### config.mk
export PLATFORM = ihp-sg13g2
export DESIGN_NAME = alu_seq_unit_flat
export DESIGN_NICKNAME = d
export VERILOG_FILES = /design/src/rtl/alu_seq_pkg.sv /design/src/rtl/alu_seq_unit_if.sv /design/src/rtl/alu_seq_unit_mul.sv /design/src/rtl/alu_seq_unit.sv /design/src/flat_wrapper.sv
export SDC_FILE = /design/constraint.sdc
export NUM_CORES = 1
export LEC_CHECK = 0
export CORE_ASPECT_RATIO = 1.25
export CORE_UTILIZATION = 45
export DETAILED_ROUTE_END_ITERATION = 7
export DONT_BUFFER_PORTS = 1
export GPL_ROUTABILITY_DRIVEN = 1
export PLACE_DENSITY = 0.6
export SYNTH_ARGS = -nofsm -noshare
export SYNTH_HDL_FRONTEND = slang
export SYNTH_HIERARCHICAL = 1
export SYNTH_SLANG_ARGS = --single-unit
### constraint.sdc
create_clock -name clk -period 3.8 [get_ports clk]
set_clock_uncertainty 0.2 [all_clocks]
set_input_delay 0.38 -clock clk [delete_from_list [all_inputs] [get_ports clk]]
set_output_delay 0.38 -clock clk [all_outputs]
set_load 0.01 [all_outputs]
### src/rtl/alu_seq_pkg.sv
// Shared types and constants for the sequential ALU: opcodes, FSM states
// and the bit positions of the NZCV flags.
package alu_seq_pkg;

  typedef enum logic [2:0] {
    OP_ADD = 3'd0,
    OP_SUB = 3'd1,
    OP_AND = 3'd2,
    OP_OR  = 3'd3,
    OP_XOR = 3'd4,
    OP_SHL = 3'd5,
    OP_SHR = 3'd6,
    OP_MUL = 3'd7
  } opcode_e;

  typedef enum logic [1:0] {
    ST_IDLE = 2'd0,
    ST_EXEC = 2'd1,
    ST_MUL  = 2'd2,
    ST_DONE = 2'd3
  } state_e;

  localparam int FLAG_N = 3;
  localparam int FLAG_Z = 2;
  localparam int FLAG_C = 1;
  localparam int FLAG_V = 0;

endpackage

### src/rtl/alu_seq_unit_if.sv
// Operand and result handshake bundle of the sequential ALU. The master side
// is the operand source / result consumer, the slave side is the ALU itself.
interface alu_seq_unit_if #(
  parameter int N  = 8,
  parameter int CW = 8
);
  logic          in_valid;
  logic          in_ready;
  logic [N-1:0]  a;
  logic [N-1:0]  b;
  logic [2:0]    opcode;
  logic          out_valid;
  logic          out_ready;
  logic [N-1:0]  result;
  logic [3:0]    flags;
  logic [CW-1:0] op_count;

  modport master (
    output in_valid, a, b, opcode, out_ready,
    input  in_ready, out_valid, result, flags, op_count
  );

  modport slave (
    input  in_valid, a, b, opcode, out_ready,
    output in_ready, out_valid, result, flags, op_count
  );
endinterface

### src/rtl/alu_seq_unit_mul.sv
// Unsigned shift-add multiplier: loads on start, performs one add/shift step
// per cycle for N cycles, then pulses done for one cycle with product valid.
module seq_multiplier #(
  parameter int N = 8
) (
  input  logic           clk,
  input  logic           rst,
  input  logic           start,
  input  logic [N-1:0]   a,
  input  logic [N-1:0]   b,
  output logic           done,
  output logic [2*N-1:0] product
);
  localparam int CNTW = $clog2(N) + 1;

  logic            busy_q, busy_d;
  logic            done_q, done_d;
  logic [CNTW-1:0] cnt_q, cnt_d;
  logic [2*N-1:0]  mcand_q, mcand_d;
  logic [2*N-1:0]  prod_q, prod_d;
  logic [N-1:0]    mplier_q, mplier_d;

  always_comb begin
    busy_d   = busy_q;
    done_d   = 1'b0;
    cnt_d    = cnt_q;
    mcand_d  = mcand_q;
    prod_d   = prod_q;
    mplier_d = mplier_q;
    if (start) begin
      busy_d   = 1'b1;
      cnt_d    = '0;
      mcand_d  = {{N{1'b0}}, a};
      mplier_d = b;
      prod_d   = '0;
    end else if (busy_q) begin
      // Multiplier bits consumed LSB first while the multiplicand walks left.
      if (mplier_q[0]) prod_d = prod_q + mcand_q;
      mcand_d  = mcand_q << 1;
      mplier_d = mplier_q >> 1;
      cnt_d    = cnt_q + CNTW'(1);
      if (cnt_q == CNTW'(N - 1)) begin
        busy_d = 1'b0;
        done_d = 1'b1;
      end
    end
  end

  always_ff @(posedge clk) begin
    if (!rst) begin
      busy_q   <= 1'b0;
      done_q   <= 1'b0;
      cnt_q    <= '0;
      mcand_q  <= '0;
      prod_q   <= '0;
      mplier_q <= '0;
    end else begin
      busy_q   <= busy_d;
      done_q   <= done_d;
      cnt_q    <= cnt_d;
      mcand_q  <= mcand_d;
      prod_q   <= prod_d;
      mplier_q <= mplier_d;
    end
  end

  assign done    = done_q;
  assign product = prod_q;

endmodule

### src/rtl/alu_seq_unit.sv
// Registered ALU with operand/result handshakes, multi-cycle multiply,
// NZCV flags and a wrapping count of consumed results.
module alu_seq_unit
  import alu_seq_pkg::*;
#(
  parameter int N  = 8,
  parameter int CW = 8
) (
  input logic           clk,
  input logic           rst,
  alu_seq_unit_if.slave bus
);
  localparam int SW = $clog2(N);

  state_e        state_q, state_d;
  opcode_e       op_q, op_d;
  logic [N-1:0]  a_q, a_d, b_q, b_d;
  logic [N-1:0]  result_q, result_d;
  logic [3:0]    flags_q, flags_d;
  logic [CW-1:0] count_q, count_d;

  logic           in_ready, out_valid, accept, mul_start, load_res, consume;
  logic           mul_done;
  logic [2*N-1:0] mul_product;
  logic [N-1:0]   alu_res;
  logic           alu_c, alu_v;
  logic [3:0]     alu_flags;
  logic [N:0]     wide;
  logic [SW-1:0]  sh_amt;

  seq_multiplier #(.N(N)) u_mul (
    .clk     (clk),
    .rst     (rst),
    .start   (mul_start),
    .a       (bus.a),
    .b       (bus.b),
    .done    (mul_done),
    .product (mul_product)
  );

  always_ff @(posedge clk) begin
    if (!rst) state_q <= ST_IDLE;
    else      state_q <= state_d;
  end

  always_comb begin
    state_d = state_q;
    case (state_q)
      ST_IDLE: if (bus.in_valid)
                 state_d = (opcode_e'(bus.opcode) == OP_MUL) ? ST_MUL : ST_EXEC;
      ST_EXEC: state_d = ST_DONE;
      ST_MUL:  if (mul_done) state_d = ST_DONE;
      ST_DONE: if (bus.out_ready) state_d = ST_IDLE;
      default: state_d = ST_IDLE;
    endcase
  end

  always_comb begin
    in_ready  = (state_q == ST_IDLE);
    out_valid = (state_q == ST_DONE);
    accept    = in_ready && bus.in_valid;
    mul_start = accept && (opcode_e'(bus.opcode) == OP_MUL);
    load_res  = (state_q == ST_EXEC) || ((state_q == ST_MUL) && mul_done);
    consume   = out_valid && bus.out_ready;
  end

  // Shifts go through an N+1 bit window so the bit shifted out lands in
  // the spare position; an amount of zero leaves that position clear.
  always_comb begin
    alu_res = '0;
    alu_c   = 1'b0;
    alu_v   = 1'b0;
    wide    = '0;
    sh_amt  = b_q[SW-1:0];
    case (op_q)
      OP_ADD: begin
        wide    = {1'b0, a_q} + {1'b0, b_q};
        alu_res = wide[N-1:0];
        alu_c   = wide[N];
        alu_v   = (a_q[N-1] == b_q[N-1]) && (alu_res[N-1] != a_q[N-1]);
      end
      OP_SUB: begin
        alu_res = a_q - b_q;
        alu_c   = (a_q >= b_q);
        alu_v   = (a_q[N-1] != b_q[N-1]) && (alu_res[N-1] != a_q[N-1]);
      end
      OP_AND: alu_res = a_q & b_q;
      OP_OR:  alu_res = a_q | b_q;
      OP_XOR: alu_res = a_q ^ b_q;
      OP_SHL: begin
        wide    = {1'b0, a_q} << sh_amt;
        alu_res = wide[N-1:0];
        alu_c   = wide[N];
      end
      OP_SHR: begin
        wide    = {a_q, 1'b0} >> sh_amt;
        alu_res = wide[N:1];
        alu_c   = wide[0];
      end
      OP_MUL: begin
        alu_res = mul_product[N-1:0];
        alu_c   = |mul_product[2*N-1:N];
        alu_v   = alu_c;
      end
      default: alu_res = '0;
    endcase
    alu_flags         = '0;
    alu_flags[FLAG_N] = alu_res[N-1];
    alu_flags[FLAG_Z] = (alu_res == '0);
    alu_flags[FLAG_C] = alu_c;
    alu_flags[FLAG_V] = alu_v;
  end

  always_comb begin
    op_d     = op_q;
    a_d      = a_q;
    b_d      = b_q;
    result_d = result_q;
    flags_d  = flags_q;
    count_d  = count_q;
    if (accept) begin
      op_d = opcode_e'(bus.opcode);
      a_d  = bus.a;
      b_d  = bus.b;
    end
    if (load_res) begin
      result_d = alu_res;
      flags_d  = alu_flags;
    end
    if (consume) count_d = count_q + 1'b1;
  end

  always_ff @(posedge clk) begin
    if (!rst) begin
      op_q     <= OP_ADD;
      a_q      <= '0;
      b_q      <= '0;
      result_q <= '0;
      flags_q  <= '0;
      count_q  <= '0;
    end else begin
      op_q     <= op_d;
      a_q      <= a_d;
      b_q      <= b_d;
      result_q <= result_d;
      flags_q  <= flags_d;
      count_q  <= count_d;
    end
  end

  assign bus.in_ready  = in_ready;
  assign bus.out_valid = out_valid;
  assign bus.result    = result_q;
  assign bus.flags     = flags_q;
  assign bus.op_count  = count_q;

endmodule

### src/flat_wrapper.sv
// flat-port wrapper written by rule: the top's interface ports become plain ports
module alu_seq_unit_flat import alu_seq_pkg::*;
#(
  parameter int N  = 8,
  parameter int CW = 8
)
  (clk, rst, bus_in_valid, bus_a, bus_b, bus_opcode, bus_out_ready, bus_in_ready, bus_out_valid, bus_result, bus_flags, bus_op_count);
  alu_seq_unit_if #(.N(N), .CW(CW)) bus_i ();
  input logic clk;
  input logic rst;
  input wire logic [$bits(bus_i.in_valid)-1:0] bus_in_valid;
  input wire logic [$bits(bus_i.a)-1:0] bus_a;
  input wire logic [$bits(bus_i.b)-1:0] bus_b;
  input wire logic [$bits(bus_i.opcode)-1:0] bus_opcode;
  input wire logic [$bits(bus_i.out_ready)-1:0] bus_out_ready;
  output wire logic [$bits(bus_i.in_ready)-1:0] bus_in_ready;
  output wire logic [$bits(bus_i.out_valid)-1:0] bus_out_valid;
  output wire logic [$bits(bus_i.result)-1:0] bus_result;
  output wire logic [$bits(bus_i.flags)-1:0] bus_flags;
  output wire logic [$bits(bus_i.op_count)-1:0] bus_op_count;
  assign bus_i.in_valid = bus_in_valid;
  assign bus_i.a = bus_a;
  assign bus_i.b = bus_b;
  assign bus_i.opcode = bus_opcode;
  assign bus_i.out_ready = bus_out_ready;
  assign bus_in_ready = bus_i.in_ready;
  assign bus_out_valid = bus_i.out_valid;
  assign bus_result = bus_i.result;
  assign bus_flags = bus_i.flags;
  assign bus_op_count = bus_i.op_count;
  alu_seq_unit #(.N(N), .CW(CW)) u_core (.clk(clk), .rst(rst), .bus(bus_i));
endmodule
==> impl_metrics.tcl, run 1 <==
set metrics [dict create \
    fp.dieW_um 182.1 \
    route.detailed.drc 0 \
    setup_slack_ns 1.454 \
    fillCellCount 1626 \
    wl_per_cell_um 26.64 \
    clk_path_buf_depth 2 \
    initial_utilization_pct 45.83 \
    end_kind "register" \
    max_cap_violations 0 \
    p_leak_nw 842.0 \
    ys.flop_type "dfrbpq_1" \
    place.gp.congestion 0.4767 \
    fin_cells 1041 \
    post_cts_resize_count 0 \
    grt_pass1_wl_mm 43.08 \
    ant_nets 0 \
    pin_count 45 \
    irDropWorstVdd_v 0.001846 \
    synth.distinct_cells 40 \
    finalPower_mw 2.533 \
    fin_crit_sh_pct 61.75 \
    worstPathArrival_ns 2.32 \
    min-delay-start "bus_in_valid" \
    vias 6728 \
    synth_area_um2 12170 \
    min_period_ns 2.346 \
    slew_headroom_pct 79.70 \
    setup_tns_ns 0 \
    dpl.cell_count 983 \
    reg2reg_depth 9 \
    coreArea_um2 26560 \
    p_per_area_nw_per_um2 183.0 \
    r2r-start "u_core/u_mul/product[0]$_SDFFE_PP0P_" \
    synth_area_per_cell_um2 13.44 \
    layout-drive-gt1-share_pct 2.786 \
    final_cell_mix "nand2_1, nor2_1, dfrbpq_1, tiehi, a21oi_1" \
    crit_fanout 8 \
    dpl.hpwl_mm 21.38 \
    cts_buffers 17 \
    syn_to_final_growth_pct 13.74 \
    drv_fanout 1 \
    wl_mm 27.73 \
    rsz0062_at_grt "false" \
    hold_violations 0 \
    outcome "finished, violations left" \
    overflow 0 \
    setup_viol 0 \
    antenna_found_initial 0 \
    rrSetupSlack_ns 1.45 \
    syn_inst 906 \
    path_clk_slew_ns 0.03 \
    reg2reg_to "u_core/u_mul/product[15]$_SDFFE_PP0P_" \
    violations "fanout limit" \
    portBuffers 0 \
    final_common_cell "nand2_1" \
    hp-class "input pin to register" \
    synth_seq_cells 86 \
    grt_max_degree 27 \
    htree_levels 4 \
    preCtsSetupSlack_ns 1.513 \
    crit_path_start_kind "register" \
    clkLatencyLatePin_ns 0.30 \
    nets 1056 \
    crit_path_end "u_core/u_mul/product[15]$_SDFFE_PP0P_" \
    post_drt_via_cell_ratio 6.463 \
    tightest_slew_ns 0.5090 \
    ys_warn_count 5 \
    dieArea_um2 39870 \
    max_freq_mhz 426.2 \
    grt_pass1_vias 6465 \
    path_class "register to register" \
    rows 48 \
    num_tap_cells 0 \
    cts_tree "built" \
    finalMaxSlewViolations 0 \
    grt_usage_pct 9.444 \
    crit_start "u_core/u_mul/product[0]$_SDFFE_PP0P_" \
    crit_required_ns 3.77 \
    dieHeight_um 218.9 \
    regArea_um2 4213 \
    cts.sinks 86 \
    seq_area_frac_synth_pct 34.61 \
    cts-root-buf "buf_8" \
    dr.pass1.iters 5 \
    first_iter_violations 429 \
    multiInputGateArea_um2 7074 \
    num_antenna_cells 0 \
]
worst min path at each step:
| stage | cells after the start | end | slack (ns) |
|---|---|---|---|
| after detailed placement | 2 | u_core/u_mul/product[15]$_SDFFE_PP0P_ | 0.11 |
| after CTS | 2 | u_core/op_q[1]$_SDFFE_PN0P_ | 0.003 |
| after floorplan | 2 | u_core/u_mul/product[15]$_SDFFE_PP0P_ | 0.08 |
| after global placement | 2 | u_core/op_q[2]$_SDFFE_PN0P_ | 0.11 |
| final | 2 | u_core/b_q[5]$_SDFFE_PN0P_ | 0.009 |
| after global routing | 2 | u_core/op_q[1]$_SDFFE_PN0P_ | 0.003 |
layout make-up:
class | count | area share (%)
Clock inverter | 10 | 0.3931
Sequential cell | 86 | 30.42
Timing Repair Buffer | 101 | 7.062
Inverter | 28 | 1.114
Clock buffer | 17 | 5.411
Multi-Input combinational cell | 713 | 51.09
Tie cell | 86 | 4.507
flip-flops by register name, indices dropped and copies added, names as in the netlist:
register / flops
u_core/u_mul/busy_q: 1
u_core/bus.flags: 3
u_core/a_q: 8
u_core/op_q: 3
u_core/b_q: 8
u_core/bus.op_count: 8
u_core/u_mul/mcand_q: 16
u_core/u_mul/done: 1
u_core/u_mul/cnt_q: 4
u_core/state_q: 2
u_core/u_mul/mplier_q: 8
u_core/u_mul/product: 16
u_core/bus.result: 8
cells in the mapped netlist (all sizes together) (17+ instances only):
cell type    n  area [um2]
nand2b      17       159.7
buf         77       718.5
and2        53       480.8
dfrbpq      86        4213
nand4       20       217.7
mux2        20       362.9
nor2b       22       206.8
a221oi      26       377.4
xnor2       26       377.4
inv         28       154.2
a21oi       85       771.1
nand2      107       783.8
or2         17       156.0
nor3        28       268.5
o21ai       72       653.2
nand3       49       444.5
a22oi       21       227.8
nor2        89       653.2
timing repair:
item,4_1_cts,5_1_grt
endpoints found under the setup margin,0,0
endpoints found under the hold margin,46,0
setup buffers,0,0
hold buffers,27,0
critical path, cell delays in order (launching register included):
cell      delay [ns]
dfrbpq_1        0.22
nand2_2         0.09
o21ai_1         0.25
a221oi_1        0.28
o21ai_1         0.38
and4_1          0.26
o21ai_1         0.13
a221oi_1        0.20
a21o_1          0.15
a21oi_1         0.06
metal layers:
metal   global-route usage, %  routed length (um)  up-vias
Metal1                      -                   -     3393
Metal4                 0.4397                2075        4
Metal3                  12.33               10430      273
Metal5                      0                  11        -
Metal2                  26.76               15210     3058
stage by stage:
stage	cell area, um2	util [%]	hold WS [ns]
floorplan	12780	-	0.08489
global placement	12570	47.34	0.1075
detailed placement	12570	47.34	0.1115
CTS	13820	52.02	0.002557
global route	13850	52.13	0.003499
finish	13850	52.13	0.009322
power by group:
group	internal (mW)	total [mW]	switching (mW)
combinational	0.120	0.306	0.186
sequential	1.26	1.29	0.0264
clock	0.637	0.938	0.300
cells by family (layout without fill, tap and decap cells):
group | Yosys count | in the layout | share of synthesized area (%)
buf+inv | 105 | 156 | 7.169
other cells | 2 | 86 | 0.1192
xor+xnor | 39 | 39 | 4.650
mux | 25 | 25 | 4.546
flops | 86 | 86 | 34.61
simple gates | 435 | 435 | 31.19
compound gates | 214 | 214 | 17.71
(Power assumes the default switching activity.)
==> run 2: changes to the inputs <==
Clock period 3.8 ns to 2.25 ns, I/O delays scaled along.
==> run 2 against run 1 <==
Against the previous run:
- the run still ends with fanout limit unresolved
- via count increased by 0.31%
- register-to-register slack got worse by 1.2 ns
- sequential cell count unchanged
- clock-buffer cell count unchanged
- final area increased by 0.94%
- global-route usage about the same
- largest power group unchanged
==> impl_metrics.tcl, run 2 (synthesis gave the netlist of run 1 again) <==
set metrics [dict create \
    fillCellCount 1632 \
    wl_metal3_mm 10.85 \
    rsz0062_at_grt "false" \
    crit_path_start_kind "register" \
    cts.sinks 86 \
    clk_path_buf_depth 2 \
    place.gp.congestion 0.4891 \
    end_kind "register" \
    critPathBufInv 1 \
    wl_metal2_mm 15.12 \
    worstPathArrival_ns 1.97 \
    vias 6749 \
    p_leak_nw 833.1 \
    dr.pass1.iters 4 \
    setup_tns_ns 0 \
    grt_max_degree 30 \
    p_per_area_nw_per_um2 307.4 \
    ant_nets 0 \
    initial_utilization_pct 45.83 \
    syn_to_final_growth_pct 14.81 \
    cts-root-buf "buf_8" \
    crit_required_ns 2.23 \
    wl_mm 27.97 \
    min_period_ns 1.987 \
    slew_headroom_pct 85.07 \
    nets 1073 \
    crit_family "compound AO/OA/AOI/OAI gates" \
    cts_tree "built" \
    dpl.hpwl_mm 21.71 \
    final_cell_mix "nand2_1, buf_1, nor2_1" \
    cts_buffers 17 \
    worstPathCellList "a22oi_1, o21ai_1, a21oi_1, a221oi_1, buf_1, and4_1, o21ai_1, a221oi_1, a21o_1, a21oi_1" \
    grt_pass1_wl_mm 42.93 \
    num_tap_cells 0 \
    irDropWorstVdd_v 0.008628 \
    max_freq_mhz 503.3 \
    num_antenna_cells 0 \
    clkLatencyLatePin_ns 0.30 \
    wl_per_cell_um 26.44 \
    hp-class "input pin to register" \
    dieArea_um2 39870 \
    outcome "finished, violations left" \
    grt_usage_pct 9.442 \
    max_cap_violations 0 \
    crit_slowest_cell "dfrbpq_1" \
    dr_wl_metal4_mm 2.007 \
    overflow 0 \
    fp.dieW_um 182.1 \
    dieHeight_um 218.9 \
    drv_fanout 1 \
    post-cts-setup-buffers 0 \
    setup_viol 0 \
    tightest_slew_ns 0.3743 \
    grt_pass1_vias 6441 \
    hold_violations 0 \
    preCtsSetupSlack_ns 0.2824 \
    post_drt_via_cell_ratio 6.379 \
    crit_fanout 7 \
    path_class "register to register" \
    path_clk_slew_ns 0.03 \
    fin_crit_sh_pct 88.31 \
    final_common_cell "nand2_1" \
    violations "fanout limit" \
    pin_count 45 \
    antenna_found_initial 0 \
    rows 48 \
    setup_slack_ns 0.2630 \
    htree_levels 4 \
    portBuffers 0 \
    slowest_delay_ns 0.24 \
    coreArea_um2 26560 \
    first_iter_violations 523 \
    finalMaxSlewViolations 0 \
    route.detailed.drc 0 \
    highest_layer "Metal4" \
    layout-drive-gt1-share_pct 3.119 \
]
## run 2: cell type report
cell class	instances	area, um2	share of cell area [%]
inverter	28	154.2	1.103
clock inverter	10	54.43	0.3894
clock buffer	17	749.3	5.361
sequential	86	4213	30.14
timing repair buffer	118	1109	7.931
multi-input combinational	713	7074	50.61
tie	86	624.2	4.465
## run 2: worst min-delay path, cell delays in order
cell and delay (ns):
nor2b_1 0.09, and2_1 0.09, mux2_1 0.10
## run 2: path summary, 6_finish.rpt
kind                                                            start                                    end  slack, ns  cells after the start
worst max-delay path             u_core/u_mul/mcand_q[4]$_SDFFE_PN0P_  u_core/u_mul/product[15]$_SDFFE_PP0P_       0.26                     10
worst min-delay path                                              rst  u_core/u_mul/product[12]$_SDFFE_PP0P_       0.05                      3
worst max register to register   u_core/u_mul/mcand_q[4]$_SDFFE_PN0P_  u_core/u_mul/product[15]$_SDFFE_PP0P_       0.26                     10
worst min register to register  u_core/u_mul/product[15]$_SDFFE_PP0P_  u_core/u_mul/product[15]$_SDFFE_PP0P_       0.12                      2
## run 2: per-stage QoR
stage | total power, mW | instance area [um2] | hold WS, ns | std cells | util (%)
3_5_place_dp | 2.674 | 12680 | 0.1163 | 997 | 47.75
3_3_place_gp | 2.675 | 12680 | 0.1004 | 997 | 47.75
6_report | 4.297 | 13980 | 0.04694 | 1058 | 52.62
2_1_floorplan | 2.565 | 12780 | 0.08489 | 990 | -
5_1_grt | 4.451 | 13980 | 0.02875 | 1058 | 52.62
4_1_cts | 4.317 | 13930 | 0.02555 | 1051 | 52.43
## run 2: what timing repair did
action                    4_1_cts  5_1_grt
hold buffers                   27        0
hold endpoints to repair       56        0
gates resized for setup         0        0
## run 2: per-layer routing
metal / vias up / GRT usage [%]
Metal1: 3427 / -
Metal5: - / 0
Metal4: 0 / 0.7442
Metal2: 3074 / 25.79
Metal3: 248 / 12.84
## run 2: where the power goes
group	switching [mW]	total (mW)	internal, mW
clock	0.505	1.58	1.08
combinational	0.327	0.536	0.209
sequential	0.0439	2.18	2.13
